Note: the PDK is modified. The flow below ran on ASAP7 with modified .lib files, in which the cells' delays, pin capacitances and power were randomly rescaled. The results are therefore not those of the original ASAP7. The other PDK files (.lef, .gds, wire RC) are unchanged.

--- src/rtl/capture_scheduler.sv ---
// capture_scheduler: collects sw/periodic triggers for two cameras and sequences captures
// through one shared slot with round-robin arbitration, timeout and timed cam reset.
module capture_scheduler #(
    parameter int PRESCALE       = 1000,
    parameter int TIMEOUT_CYCLES = 4000000,
    parameter int RST_CYCLES     = 16,
    parameter int GAP_CYCLES     = 8
) (
    input  logic        clk,
    input  logic        reset_n,
    input  logic        enable,
    input  logic [1:0]  cam_enable,
    input  logic [1:0]  sw_trigger,
    input  logic [15:0] period0,
    input  logic [15:0] period1,
    input  logic [1:0]  fifo_afull,
    input  logic [1:0]  frame_capture_done,
    input  logic        clear_err,
    output logic [1:0]  frame_capture_start,
    output logic [1:0]  cam_reset,
    output logic        busy,
    output logic        active_cam,
    output logic [1:0]  pending,
    output logic [1:0]  overrun,
    output logic [1:0]  timeout_err,
    output logic [15:0] frame_count0,
    output logic [15:0] frame_count1
);
    localparam int PW = $clog2(PRESCALE);
    localparam int CW = $clog2(TIMEOUT_CYCLES + RST_CYCLES + GAP_CYCLES + 1);

    typedef enum logic [2:0] {IDLE, START, WAIT, RESET, GAP} state_t;

    state_t             state;
    logic [PW-1:0]      pre;
    logic [CW-1:0]      cnt;
    logic               rr;
    logic               tick;
    logic               pick;
    logic [1:0]         on;
    logic [1:0]         periodic;
    logic [1:0]         req;
    logic [1:0]         clr;
    logic [1:0]         elig;
    logic [1:0][15:0]   period;

    assign period = {period1, period0};
    assign tick   = pre == PW'(PRESCALE - 1);
    assign on     = {2{enable}} & cam_enable;
    assign req    = (sw_trigger | periodic) & on;
    assign clr    = (state == START) ? (active_cam ? 2'b10 : 2'b01) : 2'b00;
    assign elig   = pending & ~fifo_afull;
    // rr holds the preferred camera for a tie; it flips away from whoever was just served
    assign pick   = (elig == 2'b11) ? rr : elig[1];

    always_ff @(posedge clk or negedge reset_n)
        if (!reset_n) pre <= '0;
        else pre <= tick ? '0 : pre + 1'b1;

    for (genvar i = 0; i < 2; i++) begin : g_per
        logic [15:0] pc;
        logic        on_p;
        assign on_p        = on[i] && period[i] != 16'd0;
        assign periodic[i] = on_p && tick && pc == period[i] - 16'd1;
        always_ff @(posedge clk or negedge reset_n)
            if (!reset_n) pc <= '0;
            else pc <= (!on_p || periodic[i]) ? '0 : pc + {15'd0, tick};
    end

    // a request landing in the START cycle re-arms pending without counting as an overrun
    always_ff @(posedge clk or negedge reset_n)
        if (!reset_n) begin
            pending <= '0;
            overrun <= '0;
        end else begin
            pending <= on & (req | (pending & ~clr));
            overrun <= (req & pending & ~clr) | (clear_err ? 2'b00 : overrun);
        end

    always_ff @(posedge clk or negedge reset_n)
        if (!reset_n) begin
            state               <= IDLE;
            cnt                 <= '0;
            rr                  <= 1'b0;
            active_cam          <= 1'b0;
            busy                <= 1'b0;
            frame_capture_start <= '0;
            cam_reset           <= '0;
            timeout_err         <= '0;
            frame_count0        <= '0;
            frame_count1        <= '0;
        end else begin
            timeout_err <= clear_err ? 2'b00 : timeout_err;
            case (state)
                IDLE: if (|elig) begin
                    active_cam          <= pick;
                    rr                  <= ~pick;
                    frame_capture_start <= pick ? 2'b10 : 2'b01;
                    busy                <= 1'b1;
                    state               <= START;
                end
                START: begin
                    frame_capture_start <= '0;
                    cnt                 <= '0;
                    state               <= WAIT;
                end
                WAIT: begin
                    cnt <= cnt + 1'b1;
                    if (frame_capture_done[active_cam]) begin
                        if (active_cam) frame_count1 <= frame_count1 + 16'd1;
                        else frame_count0 <= frame_count0 + 16'd1;
                        cnt   <= '0;
                        state <= GAP;
                    end else if (cnt == CW'(TIMEOUT_CYCLES - 1)) begin
                        timeout_err[active_cam] <= 1'b1;
                        cam_reset[active_cam]   <= 1'b1;
                        cnt                     <= '0;
                        state                   <= RESET;
                    end
                end
                RESET: if (cnt == CW'(RST_CYCLES - 1)) begin
                    cam_reset <= '0;
                    cnt       <= '0;
                    state     <= GAP;
                end else cnt <= cnt + 1'b1;
                GAP: if (cnt == CW'(GAP_CYCLES - 1)) begin
                    busy  <= 1'b0;
                    state <= IDLE;
                end else cnt <= cnt + 1'b1;
                default: state <= IDLE;
            endcase
        end
endmodule

--- config.mk ---
export PLATFORM = asap7
export DESIGN_NAME = capture_scheduler
export DESIGN_NICKNAME = d
export VERILOG_FILES = /design/src/rtl/capture_scheduler.sv
export SDC_FILE = /design/constraint.sdc
export NUM_CORES = 1
export LEC_CHECK = 0
export ABC_AREA = 1
export BUFFER_PORTS_ARGS = -buffer_cell BUFx4_ASAP7_75t_R
export CAP_MARGIN = 25
export CORE_UTILIZATION = 45
export CORNER = WC
export CTS_BUF_LIST = BUFx8_ASAP7_75t_R
export CTS_CLUSTER_SIZE = 30
export DETAILED_ROUTE_END_ITERATION = 7
export GPL_ROUTABILITY_DRIVEN = 0
export GPL_TIMING_DRIVEN = 0
export PLACE_DENSITY = 0.76
export SLEW_MARGIN = 20
export SYNTH_ARGS = -nofsm -noshare
export SYNTH_HDL_FRONTEND = slang
export SYNTH_SLANG_ARGS = --single-unit
export WC_NLDM_LIB_FILES = /design/modified/asap7sc7p5t_AO_RVT_SS_nldm_211120.lib /design/modified/asap7sc7p5t_INVBUF_RVT_SS_nldm_220122.lib /design/modified/asap7sc7p5t_OA_RVT_SS_nldm_211120.lib /design/modified/asap7sc7p5t_SIMPLE_RVT_SS_nldm_211120.lib /design/modified/asap7sc7p5t_SEQ_RVT_SS_nldm_220123.lib
--- constraint.sdc ---
# times in ps, capacitances in fF
create_clock -name clk -period 1125 [get_ports clk]
set_input_delay 225 -clock clk [delete_from_list [all_inputs] [get_ports clk]]
set_output_delay 225 -clock clk [all_outputs]
set_load 10 [all_outputs]
--- asap7_excerpts/config.mk ---
# Excerpt of asap7/config.mk
# A value set with ?= is a default, which the design's own settings replace.
export DONT_USE_CELLS          = *x1p*_ASAP7* *xp*_ASAP7*
export DONT_USE_CELLS          += SDF* ICG*
export IO_PLACER_H             ?= M4
export IO_PLACER_V             ?= M5
export MIN_ROUTING_LAYER       ?= M2
export MIN_CLK_ROUTING_LAYER   ?= M4
export MAX_ROUTING_LAYER       ?= M7
--- asap7_excerpts/tech.lef ---
# Excerpt of asap7/lef/asap7_tech_1x_201209.lef
LAYER M2
  TYPE ROUTING ;
  DIRECTION HORIZONTAL ;
  WIDTH 0.018 ;
  PITCH 0.045 0.036 ;
END M2
LAYER M3
  TYPE ROUTING ;
  DIRECTION VERTICAL ;
  PITCH 0.036 ;
  WIDTH 0.018 ;
END M3
LAYER M4
  TYPE ROUTING ;
  DIRECTION HORIZONTAL ;
  PITCH 0.048 ;
  WIDTH 0.024 ;
END M4
LAYER M5
  TYPE ROUTING ;
  DIRECTION VERTICAL ;
  PITCH 0.048 ;
  WIDTH 0.024 ;
END M5
LAYER M6
  TYPE ROUTING ;
  DIRECTION HORIZONTAL ;
  PITCH 0.064 ;
  WIDTH 0.032 ;
END M6
LAYER M7
  TYPE ROUTING ;
  DIRECTION VERTICAL ;
  PITCH 0.064 ;
  WIDTH 0.032 ;
  TYPE ROUTING ;
  DIRECTION VERTICAL ;
END M7
# Excerpt of asap7/lef/asap7sc7p5t_28_R_1x_220121a.lef
SITE asap7sc7p5t
  CLASS CORE ;
  SIZE 0.054 BY 0.270 ;
END asap7sc7p5t
--- asap7_excerpts/setRC.tcl ---
# Excerpt of asap7/setRC.tcl
# Resistance in kohm and capacitance in fF, per um of wire. Final timing uses extracted values instead.
set_layer_rc -layer M2 -resistance 4.62311E-02 -capacitance 1.84542E-01
set_layer_rc -layer M3 -resistance 3.63251E-02 -capacitance 1.53955E-01
set_layer_rc -layer M4 -resistance 2.03083E-02 -capacitance 1.89434E-01
set_layer_rc -layer M5 -resistance 1.93005E-02 -capacitance 1.71593E-01
set_layer_rc -layer M6 -resistance 1.18619E-02 -capacitance 1.76146E-01
set_layer_rc -layer M7 -resistance 1.25311E-02 -capacitance 1.47030E-01
set_wire_rc -signal -resistance 3.23151E-02 -capacitance 1.73323E-01
set_wire_rc -clock -resistance 5.13971E-02 -capacitance 1.44549E-01
--- asap7_excerpts/modified/cells.lib ---
/* modified .lib: these are not the original PDK's values */
/* Excerpt of the modified library that the flow read. It holds, for a selection of cell families,
   the type with the most instances after synthesis of the first run. Some cells of the worst setup
   path after synthesis of the first run are included. Delay tables are given for some arcs of that
   path, cut to the rows and columns near its slews and loads. Of an arc's conditions, only those
   that set its delay on the path are kept. Further tables are examples, with their first few index
   points only. Units and nominal conditions, the same in each file, are given once. Other cells,
   attributes and tables are omitted. */
/* /design/modified/asap7sc7p5t_AO_RVT_SS_nldm_211120.lib (modified) */
library (asap7sc7p5t_AO_RVT_SS_nldm_211120) {
  delay_model : table_lookup;
  capacitive_load_unit (1,ff);
  leakage_power_unit : "1pW";
  time_unit : "1ps";
  voltage_unit : "1V";
  input_threshold_pct_fall : 50;
  input_threshold_pct_rise : 50;
  nom_voltage : 0.63;
  output_threshold_pct_fall : 50;
  output_threshold_pct_rise : 50;
  slew_lower_threshold_pct_fall : 10;
  slew_lower_threshold_pct_rise : 10;
  slew_upper_threshold_pct_fall : 90;
  slew_upper_threshold_pct_rise : 90;
  lu_table_template (delay_template_7x7_x1) {
    variable_1 : input_net_transition;
    variable_2 : total_output_net_capacitance;
  }
  cell (AO21x1_ASAP7_75t_R) {
    area : 0.08748;
    leakage_power () {
      value : 3382.61;
    }
    pin (Y) {
      direction : output;
      function : "(A1 * A2) + (B)";
      timing () {
        related_pin : "A1";
        timing_sense : positive_unate;
        timing_type : combinational;
        cell_rise (delay_template_7x7_x1) {
          index_1 ("5, 10, 20");
          index_2 ("0.72, 1.44, 2.88");
          values ( \
            "29.4365, 35.7004, 47.2409", \
            "30.9428, 37.2104, 48.7493", \
            "33.8563, 40.083, 51.6257" \
          );
        }
      }
    }
    pin (A1) {
      direction : input;
      capacitance : 0.442475;
    }
    pin (A2) {
      direction : input;
      capacitance : 0.454297;
    }
    pin (B) {
      direction : input;
      capacitance : 0.455061;
    }
  }
}
/* /design/modified/asap7sc7p5t_INVBUF_RVT_SS_nldm_220122.lib (modified) */
library (asap7sc7p5t_INVBUF_RVT_SS_nldm_211120) {
  lu_table_template (delay_template_7x7_x1) {
    variable_1 : input_net_transition;
    variable_2 : total_output_net_capacitance;
  }
  cell (BUFx2_ASAP7_75t_R) {
    area : 0.0729;
    leakage_power () {
      value : 3243.75;
    }
    pin (Y) {
      direction : output;
      function : "A";
      timing () {
        related_pin : "A";
        timing_sense : positive_unate;
        timing_type : combinational;
        cell_rise (delay_template_7x7_x1) {
          index_1 ("5, 10, 20");
          index_2 ("1.44, 2.88, 5.76");
          values ( \
            "16.5968, 20.1993, 26.7685", \
            "17.8869, 21.5054, 28.007", \
            "20.33, 23.9159, 30.4911" \
          );
        }
      }
    }
    pin (A) {
      direction : input;
      capacitance : 0.430525;
    }
  }
  cell (INVx1_ASAP7_75t_R) {
    area : 0.04374;
    leakage_power () {
      value : 1739.61;
    }
    pin (Y) {
      direction : output;
      function : "!A";
      timing () {
        related_pin : "A";
        timing_sense : negative_unate;
        timing_type : combinational;
        cell_fall (delay_template_7x7_x1) {
          index_1 ("5, 10, 20, 40");
          index_2 ("0.72, 1.44, 2.88");
          values ( \
            "7.3717, 10.5921, 16.9351", \
            "9.13504, 12.2622, 18.6654", \
            "12.1224, 15.7095, 22.0754", \
            "16.3462, 21.4155, 29.051" \
          );
        }
      }
    }
    pin (A) {
      direction : input;
      capacitance : 0.613492;
    }
  }
}
/* /design/modified/asap7sc7p5t_OA_RVT_SS_nldm_211120.lib (modified) */
library (asap7sc7p5t_OA_RVT_SS_nldm_211120) {
  lu_table_template (delay_template_7x7_x1) {
    variable_1 : input_net_transition;
    variable_2 : total_output_net_capacitance;
  }
  cell (OAI21x1_ASAP7_75t_R) {
    area : 0.11664;
    leakage_power () {
      value : 3532.04;
    }
    pin (Y) {
      direction : output;
      function : "(!A1 * !A2) + (!B)";
      timing () {
        related_pin : "A1";
        timing_sense : negative_unate;
        timing_type : combinational;
        cell_rise (delay_template_7x7_x1) {
          index_1 ("5, 10, 20");
          index_2 ("0.72, 1.44, 2.88");
          values ( \
            "12.6942, 16.6222, 24.3576", \
            "13.8792, 17.7886, 25.5796", \
            "16.4207, 20.3398, 28.1451" \
          );
        }
      }
    }
    pin (A1) {
      direction : input;
      capacitance : 1.0488;
    }
    pin (A2) {
      direction : input;
      capacitance : 0.891854;
    }
    pin (B) {
      direction : input;
      capacitance : 1.19091;
    }
  }
}
/* /design/modified/asap7sc7p5t_SIMPLE_RVT_SS_nldm_211120.lib (modified) */
library (asap7sc7p5t_SIMPLE_RVT_SS_nldm_211120) {
  lu_table_template (delay_template_7x7_x1) {
    variable_1 : input_net_transition;
    variable_2 : total_output_net_capacitance;
  }
  power_lut_template (power_template_7x7_x1) {
    variable_1 : input_transition_time;
    variable_2 : total_output_net_capacitance;
  }
  cell (AND3x1_ASAP7_75t_R) {
    area : 0.08748;
    leakage_power () {
      value : 2216.47;
    }
    pin (Y) {
      direction : output;
      function : "(A * B * C)";
      timing () {
        related_pin : "B";
        timing_sense : positive_unate;
        timing_type : combinational;
        cell_rise (delay_template_7x7_x1) {
          index_1 ("10, 20, 40");
          index_2 ("2.88, 5.76, 11.52");
          values ( \
            "52.6085, 72.1431, 110.264", \
            "55.0957, 74.6317, 112.76", \
            "59.9054, 79.4674, 117.599" \
          );
        }
      }
    }
    pin (A) {
      direction : input;
      capacitance : 0.493801;
    }
    pin (B) {
      direction : input;
      capacitance : 0.46002;
    }
    pin (C) {
      direction : input;
      capacitance : 0.459309;
    }
  }
  cell (AND3x2_ASAP7_75t_R) {
    area : 0.10206;
    pin (Y) {
      direction : output;
      function : "(A * B * C)";
      timing () {
        related_pin : "A";
        timing_sense : positive_unate;
        timing_type : combinational;
        cell_rise (delay_template_7x7_x1) {
          index_1 ("40, 80");
          index_2 ("1.44, 2.88");
          values ( \
            "51.1754, 57.9813", \
            "62.3746, 69.3277" \
          );
        }
      }
    }
    pin (A) {
      direction : input;
      capacitance : 0.493261;
    }
    pin (B) {
      direction : input;
      capacitance : 0.458534;
    }
    pin (C) {
      direction : input;
      capacitance : 0.488;
    }
  }
  cell (NAND2x1_ASAP7_75t_R) {
    area : 0.08748;
    leakage_power () {
      value : 1499.25;
    }
    pin (Y) {
      direction : output;
      function : "(!A) + (!B)";
      timing () {
        related_pin : "B";
        timing_sense : negative_unate;
        timing_type : combinational;
        cell_fall (delay_template_7x7_x1) {
          index_1 ("20, 40, 80");
          index_2 ("0.72, 1.44, 2.88, 5.76");
          values ( \
            "15.0175, 19.0533, 26.04, 39.9595", \
            "19.3844, 24.9264, 33.651, 47.8849", \
            "24.8135, 32.4158, 44.4799, 62.3209" \
          );
        }
      }
    }
    pin (A) {
      direction : input;
      capacitance : 0.998891;
    }
    pin (B) {
      direction : input;
      capacitance : 0.9984;
    }
  }
  cell (NOR2x1_ASAP7_75t_R) {
    area : 0.08748;
    leakage_power () {
      value : 2448.08;
    }
    pin (Y) {
      direction : output;
      function : "(!A * !B)";
      timing () {
        related_pin : "B";
        timing_sense : negative_unate;
        timing_type : combinational;
        cell_rise (delay_template_7x7_x1) {
          index_1 ("5, 10, 20, 40, 80, 160");
          index_2 ("1.44, 2.88, 5.76");
          values ( \
            "13.7167, 21.1951, 36.0554", \
            "14.7924, 22.3307, 37.2096", \
            "17.2102, 24.8031, 39.6846", \
            "21.7581, 29.9378, 44.806", \
            "27.372, 38.4442, 55.3423", \
            "34.2828, 49.0381, 71.4686" \
          );
        }
      }
      internal_power () {
        related_pin : "B";
        rise_power (power_template_7x7_x1) {
          index_1 ("5, 10, 20");
          index_2 ("0.72, 1.44");
          values ( \
            "0.121763, 0.123535", \
            "0.118498, 0.120624", \
            "0.115865, 0.117594" \
          );
        }
      }
    }
    pin (A) {
      direction : input;
      capacitance : 0.78037;
    }
    pin (B) {
      direction : input;
      capacitance : 0.793193;
    }
  }
  cell (OR3x1_ASAP7_75t_R) {
    area : 0.08748;
    leakage_power () {
      value : 2896.19;
    }
    pin (Y) {
      direction : output;
      function : "(A) + (B) + (C)";
      timing () {
        related_pin : "A";
        timing_sense : positive_unate;
        timing_type : combinational;
        cell_rise (delay_template_7x7_x1) {
          index_1 ("5, 10, 20");
          index_2 ("0.72, 1.44");
          values ( \
            "15.9782, 20.026", \
            "17.4267, 21.4944", \
            "20.3154, 24.3616" \
          );
        }
      }
    }
    pin (A) {
      direction : input;
      capacitance : 0.417376;
    }
    pin (B) {
      direction : input;
      capacitance : 0.388286;
    }
    pin (C) {
      direction : input;
      capacitance : 0.388682;
    }
  }
  cell (TIEHIx1_ASAP7_75t_R) {
    area : 0.04374;
    leakage_power () {
      value : 1.63635;
    }
    pin (H) {
      direction : output;
      function : "1";
    }
  }
  cell (XOR2x2_ASAP7_75t_R) {
    area : 0.16038;
    leakage_power () {
      value : 5858.92;
    }
    pin (Y) {
      direction : output;
      function : "(A * !B) + (!A * B)";
      timing () {
        related_pin : "A";
        timing_sense : negative_unate;
        timing_type : combinational;
        when : "B";
        cell_rise (delay_template_7x7_x1) {
          index_1 ("10, 20, 40");
          index_2 ("1.44, 2.88");
          values ( \
            "59.0249, 66.153", \
            "63.0146, 70.2077", \
            "70.3793, 77.5633" \
          );
        }
      }
      internal_power () {
        related_pin : "B";
        when : "!A";
        rise_power (power_template_7x7_x1) {
          index_1 ("5, 10");
          index_2 ("1.44, 2.88");
          values ( \
            "0.0813992, 0.083889", \
            "0.0808995, 0.0832889" \
          );
        }
      }
    }
    pin (A) {
      direction : input;
      capacitance : 0.838782;
    }
    pin (B) {
      direction : input;
      capacitance : 0.892144;
    }
  }
}
/* /design/modified/asap7sc7p5t_SEQ_RVT_SS_nldm_220123.lib (modified) */
library (asap7sc7p5t_SEQ_RVT_SS_nldm_220123) {
  lu_table_template (delay_template_7x7) {
    variable_1 : input_net_transition;
    variable_2 : total_output_net_capacitance;
  }
  power_lut_template (passive_power_template_7x1) {
    variable_1 : input_transition_time;
  }
  cell (DFFASRHQNx1_ASAP7_75t_R) {
    area : 0.37908;
    leakage_power () {
      value : 9290.18;
    }
    pin (QN) {
      direction : output;
      function : "IQN";
      timing () {
        related_pin : "CLK";
        timing_sense : non_unate;
        timing_type : rising_edge;
        cell_rise (delay_template_7x7) {
          index_1 ("5, 10");
          index_2 ("0.72, 1.44");
          values ( \
            "55.0501, 60.9856", \
            "56.3948, 62.341" \
          );
        }
      }
    }
    pin (CLK) {
      direction : input;
      capacitance : 0.381904;
      internal_power () {
        when : "(!D * !RESETN * !SETN * !QN)";
        rise_power (passive_power_template_7x1) {
          index_1 ("5, 10, 20");
          values ( \
            "0.106134, 0.105348, 0.104103" \
          );
        }
      }
    }
    pin (D) {
      direction : input;
      capacitance : 0.464474;
    }
    pin (RESETN) {
      direction : input;
      capacitance : 0.619542;
    }
    pin (SETN) {
      direction : input;
      capacitance : 0.903241;
    }
    ff (IQN,IQNN) {
      clear : "!SETN";
      clocked_on : "CLK";
      next_state : "!D";
      preset : "!RESETN";
    }
  }
}
# results with the modified .lib
## Yosys cells after proc, flatten, opt, wreduce, memory -nomap -nowiden

Index checks and enable logic that the tools add are counted.

- $add $sub $neg: 8
- Order comparisons: 2
- Equality and inequality tests: 18
- Muxes and demuxes: 36
- Bitwise operators: 16
- Reductions and logical operators: 27

Operators with widths:

| operator | count |
|---|---|
| 22-bit 2-to-1 mux | 4 |
| 22-bit case mux with 4 select lines | 1 |
| 16-bit by 1-bit adder with 16-bit output | 2 |
| 16-bit by 1-bit adder with 16-bit output (second input constant) | 2 |
| 16-bit equality test | 2 |
| 16-bit 2-to-1 mux | 2 |
| 16-bit nonzero test | 2 |
| 16-bit by 1-bit subtractor with 16-bit output (second input constant) | 2 |
| 2-bit 2-to-1 mux | 12 |
| 22-bit by 1-bit adder with 22-bit output (second input constant) | 1 |
| 22-bit equality test (second input constant) | 1 |
| 22-bit by 3-bit equality test with 1-bit output (second input constant) | 1 |
| 22-bit by 4-bit equality test with 1-bit output (second input constant) | 1 |
| 3-bit 2-to-1 mux | 5 |
| 3-bit case mux with 5 select lines | 1 |
| 2-bit bitwise AND | 7 |
| 2-bit inequality test (second input constant) | 6 |
| 10-bit by 1-bit adder with 10-bit output (second input constant) | 1 |
| 10-bit equality test (second input constant) | 1 |
| 10-bit 2-to-1 mux | 1 |
| 2-bit bitwise OR | 5 |
| 3-bit AND reduction | 3 |
| 2-bit case mux with 2 select lines | 2 |
| 4-bit AND reduction | 2 |
| other kinds (20) | 40 |

- Flip-flop bits (word level): 112
- Input bits: 44
- Output and inout bits: 44
- Word-level logic and storage cells: 122

## Logic depth before layout (Yosys ltp)

Gate-level depths: netlist of the first run.

- Depth after elaboration: 9
- Mapped depth: 15
- Gate-level depth less buffers: 14

## Worst setup path after synthesis of the first run

OpenSTA, ideal clock, no wires.

- Kind: input to register
- Start point: in frame_capture_done[1]
- End point: reg frame_count1[13]
- Arrival: 542.7 ps
- Setup slack: 556.8 ps
- Stages: 10
- Buffers on the path: 0
- Cell sequence: INVx1 -> NOR2x1 -> AND3x1 -> AND3x2 -> INVx1 -> NOR2x1 -> NAND2x1 -> NOR2x1 -> NAND2x1 -> XOR2x2

- Cells in the longest elaborated chain, start to end: 3

RTL lines:

| item | line | RTL |
|---|---|---|
| start: declaration | 17 | `input logic [1:0] frame_capture_done,` |
| 1-bit 2-to-1 mux (not written as such) (2 in a row) | 109 | `if (frame_capture_done[active_cam]) begin` |
| 3-bit AND reduction (no line) | -- |  |
| end signal: assignment | 110 | `if (active_cam) frame_count1 <= frame_count1 + 16'd1;` |
| end: declaration | 27 | `output logic [15:0] frame_count1` |

Every way passes these cells. The select of a mux whose other input is x is not followed.
A chain may end at the register's enable or synchronous reset.

## Worst setup path in the final report of the first run

- Start point: in period0[1]
- End point: reg g_per[0].pc[14]

- Cells in the longest elaborated chain, start to end: 6
- Elaborated cells on any way between the ends: 9

RTL lines:

| item | line | RTL |
|---|---|---|
| start: declaration | 14 | `input logic [15:0] period0,` |
| branches (longest 4 deep; another with 16-bit by 1-bit subtractor with 16-bit output) | -- |  |
| 1-bit logical OR (*) | 67 | `else pc <= (!on_p \|\| periodic[i]) ? '0 : pc + {15'd0, tick};` |
| 16-bit 2-to-1 mux (*) | 67 |  |
| end signal: assignment | 67 |  |
| end: declaration | 61 | `logic [15:0] pc;` |

Mark *: on every way between the ends.

## Use of the excerpt's cells after synthesis of the first run

Instances and area:

| cell | count | area (um^2) |
|---|---|---|
| NOR2x1 | 184 | 16.096 |
| INVx1 | 180 | 7.873 |
| DFFASRHQNx1 | 112 | 42.457 |
| XOR2x2 | 63 | 10.104 |
| AND3x1 | 38 | 3.324 |
| NAND2x1 | 38 | 3.324 |
| OAI21x1 | 35 | 4.082 |
| AO21x1 | 25 | 2.187 |
| BUFx2 | 18 | 1.312 |
| OR3x1 | 13 | 1.137 |
| AND3x2 | 1 | 0.102 |
| TIEHIx1 | 1 | 0.044 |
| other types (27) | 222 | 29.699 |
| all cells | 930 | 121.743 |

## Slew, load and delay along the worst setup path after synthesis of the first run

OpenSTA, ideal clock, no wires.

- Kind: input to register
- Input arrival: 225.0 ps

Arcs:

| cell | timing arc | transitions | input slew (ps) | output load (fF) | arc delay (ps) | arrival at the output (ps) |
|---|---|---|---|---|---|---|
| INVx1 | A->Y | rise->fall | 0.0 | 0.79 | 5.9 | 230.9 |
| NOR2x1 | B->Y | fall->rise | 8.9 | 1.68 | 15.8 | 246.7 |
| AND3x1 | B->Y | rise->rise | 25.0 | 2.97 | 56.9 | 303.6 |
| AND3x2 | A->Y | rise->rise | 52.5 | 2.32 | 58.9 | 362.5 |
| INVx1 | A->Y | rise->fall | 33.1 | 1.23 | 18.1 | 380.6 |
| NOR2x1 | B->Y | fall->rise | 18.8 | 3.53 | 27.9 | 408.5 |
| NAND2x1 | B->Y | rise->fall | 45.8 | 1.63 | 27.2 | 435.7 |
| NOR2x1 | B->Y | fall->rise | 45.6 | 1.77 | 24.5 | 460.3 |
| NAND2x1 | B->Y | rise->fall | 32.1 | 0.84 | 18.5 | 478.7 |
| XOR2x2 | A->Y | fall->rise | 35.8 | 0.46 | 64.0 | 542.7 |

- Arrival: 542.7 ps
- Required time: 1099.5 ps
- Setup slack: 556.8 ps

# results with the modified .lib
==> qor.yml, run 1 <==
outcome:
  outcome: "finished clean"
global_routing:
  first_global_vias: 7517
  grt_max_degree: 49
  grt_pass1_wl_mm: 3.39
  grt_use_total: 0.0736
  grt.overflow.total: 0
timing:
  period_share: 0.509
  worst_pin_slew_ps: 105
  final-hold-violation-count: 0
  period_needed_ps: 573
  max_freq_mhz: 1750
  rsz0062_at_grt: "no"
  finalClockSkew_ps: 3.84
  slew_violations: 0
  timing.slew.headroom: 0.672
  setup_viol: 0
  fin_tns_setup_ps: 0
floorplanning:
  die_y_um: 18.4
  die_w_um: 18.4
  die_area_um2: 340
  rows: 60
  start_util: 0.458
  core_area_um2: 266
  io_pins: 88
layout:
  diodes: 0
  final_cell_mix: "NOR2x1, INVx1, DFFASRHQNx1, TIEHIx1, BUFx4"
  instances_no_fill: 1266
  drive_gt1_frac: 0.260
  syn_to_final_growth_pct: 16.3
  utilization: 0.533
  num-fill-cells: 1401
  fin_nets: 1185
  final_common_cell: "NOR2x1"
  fin_area_um2: 142
drt:
  num_vias: 7845
  final_antenna_net_count: 0
  wirelength_mm: 2.01
  drc: 0
  wl_per_cell_um: 1.59
  first_pass_iters: 4
  drt_iter0_drc: 121
  via_per_inst: 6.20
power_and_ir_drop:
  ir_worst_vdd_mv: 1.16
  pwr-share-clk: 0.227
  power.switching_uw: 108
  finalPower_uw: 183
  combPwrFrac: 0.541
  power_density_nw_per_um2: 1300
  p_leak_nw: 2910
  internal-power_uw: 72.9
  pwr-share-seq: 0.232
  swShare: 0.587
setup_path:
  worstSetupEndpoint: "g_per[0].pc[14]"
  r2r_start: "state[2]"
  cp-start-kind: "input port"
  critPathCaptureType: "register"
  slowest_stage: "OR2x6"
  critPathMaxStageDelay_ps: 38
  ff2ff_path_depth: 10
  arrival_ps: 600
  cp.required_ps: 1152
  crit_start: "period0[1]"
  cp_cell_sequence: "BUFx4 > NOR2x2 > NAND2x2 > NOR2x2 > INVx4 > OR2x6 > NOR2x1 > NOR2x1 > OAI21x1 > NOR2x1 > NAND2x1 > OR2x2 > OAI21x1 > BUFx12f > NOR2x2"
  crit_fanout: 10
  reg2reg_slack_ps: 678
  r2r-end: "frame_count1[13]"
  crit_type: "input port to register"
logic_synthesis:
  ys_ff_latch: 112
  synth.avg_cell_area_um2: 0.131
  synthCells: 930
  ys_async_sr_fraction: 1.00
  yosysSeqAreaShare: 0.349
  netlist_area_um2: 122
  yosysWarnings: 1
  synth-main-ff-cell: "DFFASRHQNx1"
  ys_types: 39
flow_run:
  cap_violations: 0
clocking:
  hold_buffers: 0
  post_cts_resized: 0
  clk_path_buf_depth: 2
  cts_tree: "built"
  htreeDepth: 3
  cts_root_buffer: "BUFx8"
  clock-sinks: 112
  insertion_delay_ps: 52
  clk_pin_slew_ps: 19
  cts_setup_buffers: 0
  cts_inserted_buffers: 9
placement:
  placed_area_um2: 140
  hpwlAfterDp_mm: 1.63
  io_buffer_count: 87
  placed_cells: 1250
hold_path:
  hp-class: "register to register"
  whs_path_depth: 0
## power by group through the flow
stage / sequential [mW] / clock (mW) / combinational, mW
after floorplan: 0.0423 / 0 / 0.0806
after global placement: 0.0431 / 0 / 0.0987
after detailed placement: 0.0433 / 0 / 0.0997
after CTS: 0.0427 / 0.0424 / 0.100
after global routing: 0.0432 / 0.0452 / 0.104
final: 0.0426 / 0.0416 / 0.0992
## through the flow
stage / hold WS (ps) / worst slack, ps
after floorplan: 56.0 / 557
final: 57.6 / 552
after CTS: 58.0 / 548
after global routing: 59.4 / 531
after detailed placement: 58.1 / 496
after global placement: 57.6 / 497
## per-layer routing
| layer | up-vias | global-route usage | wire (um) |
|---|---|---|---|
| M7 | - | 0 | 0 |
| M6 | 0 | 0 | 0 |
| M2 | 4293 | 0.171 | 784 |
| M5 | 0 | 0.0209 | 64 |
| M4 | 62 | 0.0179 | 148 |
| M1 | 3188 | - | - |
| M3 | 302 | 0.150 | 1010 |
## how the worst min path moves through the flow
stage,slack [ps],endpoint,startpoint
3_3_place_gp,58,pre[0],pre[0]
5_1_grt,59,pre[0],pre[0]
3_5_place_dp,58,pre[0],pre[0]
4_1_cts,58,pre[0],pre[0]
6_report,58,pre[0],pre[0]
2_1_floorplan,56,pre[0],pre[0]
## cell type report
class                           instances  area (um^2)  share of cell area
Inverter                              186         8.25              0.0583
Sequential cell                       112         42.5               0.300
Multi-Input combinational cell        610         69.2               0.488
Tap cell                              120         3.50              0.0247
Clock buffer                            9         1.57              0.0111
Buffer                                 21         1.81              0.0128
Clock inverter                          7        0.452             0.00319
Tie cell                              112         4.90              0.0346
Timing Repair Buffer                   89         9.52              0.0672
## synthesized netlist by cell type (2+ instances only)
master | number | area, um^2
OA211x2 | 2 | 0.233
NOR3x1 | 46 | 7.38
OR4x1 | 9 | 0.919
NOR2x2 | 32 | 4.67
AND4x1 | 11 | 1.12
XOR2x2 | 63 | 10.1
OAI22x1 | 22 | 3.21
XNOR2x2 | 16 | 2.57
OR5x1 | 2 | 0.233
NAND2x1 | 38 | 3.32
AND3x1 | 38 | 3.32
NAND3x1 | 4 | 0.642
NAND2x2 | 9 | 1.31
OAI21x1 | 35 | 4.08
NOR2x1 | 184 | 16.1
AO21x1 | 25 | 2.19
AOI21x1 | 11 | 1.28
DFFASRHQNx1 | 112 | 42.5
OR3x1 | 13 | 1.14
AND2x4 | 2 | 0.292
AO32x1 | 2 | 0.233
INVx1 | 180 | 7.87
AND2x2 | 20 | 1.75
INVx2 | 5 | 0.292
OR2x2 | 4 | 0.350
BUFx2 | 18 | 1.31
OA21x2 | 15 | 1.53
## flip-flops by register name, summed over array words and instances, names as in the netlist
register             count
g_per.pc                32
overrun                  2
rr                       1
timeout_err              2
frame_capture_start      2
active_cam               1
pending                  2
busy                     1
cnt                     22
frame_count1            16
cam_reset                2
state                    3
frame_count0            16
pre                     10
## cell families after synthesis
family	count (synthesis)	synth area share
buffers and inverters	207	0.0826
xor gates and xnor gates	80	0.106
AOI/OAI and AO/OA	113	0.106
DFF	112	0.349
other	1	0.000359
and+or+nand+nor	417	0.357
## critical path, delay by kind of cell
family	cells	cell delay, ps
AND/OR/NAND/NOR	10	235
buffers and inverters	3	81
AO/OA/AOI/OAI	2	53
Power figures use the tool's default switching activity.
==> run 2: changes to the inputs <==
--- a/config.mk
+++ b/config.mk
@@ -5,7 +5,7 @@
 export SDC_FILE = /design/constraint.sdc
 export NUM_CORES = 1
 export LEC_CHECK = 0
-export ABC_AREA = 1
+export ABC_AREA = 0
 export BUFFER_PORTS_ARGS = -buffer_cell BUFx4_ASAP7_75t_R
 export CAP_MARGIN = 25
 export CORE_UTILIZATION = 45
@@ -15,7 +15,7 @@
 export DETAILED_ROUTE_END_ITERATION = 7
 export GPL_ROUTABILITY_DRIVEN = 0
 export GPL_TIMING_DRIVEN = 0
-export PLACE_DENSITY = 0.76
+export PLACE_DENSITY = 0.79
 export SLEW_MARGIN = 20
 export SYNTH_ARGS = -nofsm -noshare
 export SYNTH_HDL_FRONTEND = slang
==> constraint.sdc (replaced) <==
# times in ps, capacitances in fF
create_clock -name clk -period 525 [get_ports clk]
set_input_delay 105 -clock clk [delete_from_list [all_inputs] [get_ports clk]]
set_output_delay 105 -clock clk [all_outputs]
set_load 10 [all_outputs]
# results with the modified .lib
==> qor.yml, run 2 <==
outcome:
  outcome: "finished clean"
placement:
  hpwlAfterDp_mm: 1.35
  pre_cts_slack_ps: -49.5
  io_buffer_count: 86
drt:
  dr.max_layer_used: "M5"
  dr_wl_m4_um: 150
  wirelength_mm: 1.76
  final_antenna_net_count: 0
  drc: 0
  dr_wl_m3_um: 854
  wl_per_cell_um: 1.74
  num_vias: 6869
  drt_iter0_drc: 117
  wl_m2_um: 694
  via_per_inst: 6.77
  first_pass_iters: 4
timing:
  fin_ws_ps: 5.41
  timing.slew.headroom: 0.702
  worst_pin_slew_ps: 95.3
  max_freq_mhz: 1920
  setup_viol: 0
  slew_violations: 0
  period_needed_ps: 520
  period_share: 0.990
  final-hold-violation-count: 0
  finalClockSkew_ps: 6.08
  whs_ps: 60.7
power_and_ir_drop:
  ir_worst_vdd_mv: 1.89
  pwr-share-seq: 0.255
  pwr-share-clk: 0.268
  power.switching_uw: 189
  internal-power_uw: 160
  swShare: 0.538
  power_density_nw_per_um2: 2920
  p_leak_nw: 2460
  combPwrFrac: 0.477
setup_path:
  critPathCaptureType: "register"
  crit_type: "input port to register"
  cp.required_ps: 569
  arrival_ps: 564
  crit_fanout: 10
  r2r_start: "state[0]"
  r2r-end: "frame_count1[13]"
  ff2ff_path_depth: 8
  cp-start-kind: "input port"
  reg2reg_slack_ps: 13
logic_synthesis:
  ys_async_sr_fraction: 1.00
  synth-main-ff-cell: "DFFASRHQNx1"
  synthCells: 686
  netlist.area_leader.share: 0.424
  synth.avg_cell_area_um2: 0.146
  synth_most_common_cell: "DFFASRHQNx1"
  netlist_area_um2: 100
  ys_ff_latch: 112
  synth_largest_area_cell: "DFFASRHQNx1"
  synth_common_cells: "DFFASRHQNx1, INVx1, XNOR2x2"
  yosys-top-cells-area: "DFFASRHQNx1, XNOR2x2, XOR2x2"
  yosysSeqAreaShare: 0.424
  ys_types: 32
  yosysWarnings: 1
floorplanning:
  die_area_um2: 286
  die_w_um: 16.9
  core_area_um2: 217
  start_util: 0.462
  die_y_um: 16.9
  io_pins: 88
  rows: 54
global_routing:
  grt_use_total: 0.0764
  grt.overflow.total: 0
  first_global_vias: 6343
  grt_max_degree: 113
  grt_pass1_wl_mm: 2.91
hold_path:
  holdPathEnd: "timeout_err[1]"
  hp-start: "timeout_err[1]"
  whs_path_depth: 1
  hp-class: "register to register"
layout:
  final_cell_mix: "DFFASRHQNx1, TIEHIx1, BUFx4, INVx1, XNOR2x2"
  reg.largest.list: "g_per.pc: 32 flops, cnt: 22 flops"
  top_register: "g_per.pc"
  drive_gt1_frac: 0.336
  syn_to_final_growth_pct: 20.2
  fin_nets: 945
  num-fill-cells: 1101
  register_area_um2: 42.5
  largest_reg_flops: 32
  multi_input_area_um2: 51.8
  diodes: 0
clocking:
  hold_buffers: 0
  clk_path_buf_depth: 2
  cts_root_buffer: "BUFx8"
  cts_inserted_buffers: 9
  clk_pin_slew_ps: 18
  clock-sinks: 112
  cts_tree: "built"
  htreeDepth: 3
  insertion_delay_ps: 54
flow_run:
  cap_violations: 0
==> run 2: final cells by class <==
cell class	instances	share of cell area
repair buffers	93	0.0819
clock inverters	5	0.00339
plain buffers	33	0.0200
clock buffers	11	0.0160
multi-input cells	463	0.431
tie cells	112	0.0407
inverters	77	0.0280
flip-flops and latches	112	0.353
well taps	108	0.0262
==> run 2: logic make-up after synthesis <==
| kind of cell | count (synthesis) | synth area share |
|---|---|---|
| flip-flops | 112 | 0.424 |
| buffers and inverters | 110 | 0.0577 |
| XOR/XNOR | 92 | 0.148 |
| other | 1 | 0.000437 |
| AO/OA/AOI/OAI | 74 | 0.0883 |
| AND/OR/NAND/NOR | 297 | 0.282 |
==> run 2: per-stage QoR <==
step | setup TNS, ps | total power [mW] | cells | utilization | area [um^2]
4_1_cts | 0 | 0.353 | 1009 | 0.551 | 119
3_3_place_gp | -819 | 0.256 | 991 | 0.540 | 117
6_report | 0 | 0.352 | 1014 | 0.556 | 120
5_1_grt | -1.36 | 0.371 | 1014 | 0.556 | 120
2_1_floorplan | 0 | 0.220 | 797 | - | 105
3_5_place_dp | -876 | 0.257 | 991 | 0.540 | 117
==> run 2: worst max path at each step <==
stage	startpoint	to	slack [ps]	depth (start not counted)
3_5_place_dp	period1[4]	g_per[1].pc[15]	-49	9
4_1_cts	g_per[1].pc[5]	g_per[1].pc[15]	0.6	8
2_1_floorplan	period1[4]	g_per[1].pc[15]	8	8
3_3_place_gp	period1[4]	g_per[1].pc[15]	-46	9
5_1_grt	period1[2]	g_per[1].pc[9]	-0.9	10
6_report	period1[2]	g_per[1].pc[9]	5	10
==> run 2: power by group through the flow <==
stage	Clock, mW	Sequential (mW)	Combinational (mW)
2_1_floorplan	0	0.0888	0.131
3_3_place_gp	0	0.0905	0.165
3_5_place_dp	0	0.0909	0.166
4_1_cts	0.0969	0.0897	0.167
5_1_grt	0.103	0.0909	0.177
6_report	0.0944	0.0896	0.168
==> run 2: worst max-delay path, cell delays in order <==
cell and delay, ps:
BUFx4 25, OR4x1 63, OR3x1 39, BUFx2 29, AO21x1 43, AO221x1 60
OR5x1 81, AND2x2 46, BUFx2 31, AND2x2 36
==> run 2: what timing repair did <==
item,4_1_cts,5_1_grt
setup buffers,2,3
pin swaps,1,2
endpoints found under the setup margin,3,14
resized for setup,0,1
==> run 2: per-layer routing <==
layer,GRT usage,vias to the layer above
M2,0.186,3799
M4,0.0184,59
M5,0.0249,0
M1,-,2658
M3,0.146,353
M6,0,0
M7,0,-
==> run 3: changes to the inputs <==
==> constraint.sdc (replaced) <==
# times in ps, capacitances in fF
create_clock -name clk -period 417 [get_ports clk]
set_input_delay 83.4 -clock clk [delete_from_list [all_inputs] [get_ports clk]]
set_output_delay 83.4 -clock clk [all_outputs]
set_load 10 [all_outputs]
# results with the modified .lib
==> qor.yml, run 3 (synthesized netlist as in run 2, its figures left out) <==
timing:
  max_freq_mhz: 2140
  final-hold-violation-count: 0
  timing.slew.headroom: 0.746
  fin_ws_ps: -49.5
  period_share: 1.12
  slew_violations: 0
  worst_pin_slew_ps: 81.2
  period_needed_ps: 467
  rsz0062_at_grt: "yes"
  whs_ps: 40.2
  finalClockSkew_ps: 5.16
  setup_viol: 41
clocking:
  clock-sinks: 112
  cts_tree: "built"
  cts_inserted_buffers: 9
  insertion_delay_ps: 53
  htreeDepth: 3
  clk_path_buf_depth: 2
  clk_pin_slew_ps: 22
  cts_root_buffer: "BUFx8"
drt:
  final_antenna_net_count: 0
  num_vias: 7233
  first_pass_iters: 4
  wl_m2_um: 703
  wl_per_cell_um: 1.83
  drc: 0
  wirelength_mm: 1.96
  dr_wl_m4_um: 153
  dr_wl_m3_mm: 1.04
  via_per_inst: 6.76
  drt_iter0_drc: 128
setup_path:
  cp-start-kind: "register"
  crit_top_cell: "OR5x1"
  critPathMaxStageDelay_ps: 73
  crit_type: "register to register"
  crit_fanout: 5
  arrival_ps: 513
  cp.required_ps: 463
  cp_cell_sequence: "XNOR2x2 > XNOR2x2 > OR5x1 > OR5x1 > OR5x1 > AND2x4 > BUFx6f > AND2x2"
  slowest_stage: "DFFASRHQNx1"
  critPathCaptureType: "register"
global_routing:
  use_m4: 0.0179
  grt_use_total: 0.0841
  use_m2: 0.181
  grt_pass1_wl_mm: 3.16
  top_usage_layer: "M3"
  grt.overflow.total: 0
  grt_use_m3: 0.183
  first_global_vias: 6759
  grt_max_degree: 113
layout:
  syn_to_final_growth_pct: 27.2
  final_cell_mix: "DFFASRHQNx1, TIEHIx1, BUFx4, INVx1, BUFx3"
  fin_nets: 1001
  multi_input_area_um2: 52.6
  drive_gt1_frac: 0.384
  register_area_um2: 42.5
  instances_no_fill: 1070
  largest_reg_flops: 32
  top_register: "g_per.pc"
  reg.largest.list: "g_per.pc: 32 flops, cnt: 22 flops"
  diodes: 0
  num-fill-cells: 1130
power_and_ir_drop:
  ir_worst_vdd_mv: 1.88
  finalPower_uw: 476
  p_leak_nw: 2750
  power_density_nw_per_um2: 3740
floorplanning:
  core_area_um2: 217
  die_w_um: 16.9
  die_area_um2: 286
  die_y_um: 16.9
  io_pins: 88
  rows: 54
  start_util: 0.462
placement:
  io_buffer_count: 86
  placed_cells: 991
  hpwlAfterDp_mm: 1.42
flow_run:
  cap_violations: 0
outcome:
  outcome: "finished with violations"
  violations: "setup timing"
hold_path:
  hp-class: "input port to async pin"
[run 3: changes by cell type in the layout (fill, tap and decap cells not counted), sizes merged]
cell / delta
CKINVDC: +1
BUF: +55
[run 3: cell type report]
type,instances,share of cell area
Multi-Input combinational cell,463,0.413
Buffer,29,0.0209
Clock inverter,6,0.00653
Tap cell,108,0.0247
Clock buffer,10,0.0137
Inverter,77,0.0267
Tie cell,112,0.0385
Sequential cell,112,0.334
Timing Repair Buffer,153,0.122
[run 3: what timing repair did]
action / 4_1_cts / 5_1_grt
pin swaps: 49 / 31
endpoints found under the setup margin: 56 / 53
hold buffers: 0 / 0
gates resized for setup: 22 / 0
setup buffers: 45 / 19
cloned: 2 / 0
[run 3: layer usage]
layer / share of wire / up-vias
M6: 0 / 0
M4: 0.078 / 65
M5: 0.033 / 0
M1: - / 2769
M2: 0.36 / 4036
M3: 0.53 / 363
M7: 0 / -
[run 3: final timing paths]
path	start	to	slack, ps	cells after the start
setup / recovery	g_per[1].pc[5]	g_per[1].pc[15]	-50	8
hold / removal	reset_n	frame_count0[15]	40	1
setup reg to reg	g_per[1].pc[5]	g_per[1].pc[15]	-50	8
hold reg to reg	timeout_err[1]	timeout_err[1]	63	1
max in group asynchronous	reset_n	cnt[5]	294	2
min in group clk	clear_err	timeout_err[1]	46	2
[run 3: through the flow]
stage	setup TNS, ps	instance area (um^2)	util	setup WS [ps]
floorplan	-1396	106	-	-55.0
global placement	-3640	118	0.545	-110
detailed placement	-3757	118	0.545	-110
CTS	-1220	125	0.579	-59.4
global route	-1164	127	0.588	-54.7
finish	-903	127	0.588	-49.5
[run 3: where the power goes]
group	internal [mW]	switching, mW	total [mW]
sequential	0.0969	0.0149	0.112
combinational	0.0780	0.158	0.238
clock	0.0411	0.0840	0.125
[run 3: critical path: cells and delay by family (launching register included)]
kind	cells	cell delay, ps
AND/OR/NAND/NOR	5	246
XOR/XNOR	2	121
flip-flops	1	73
buffers and inverters	1	19
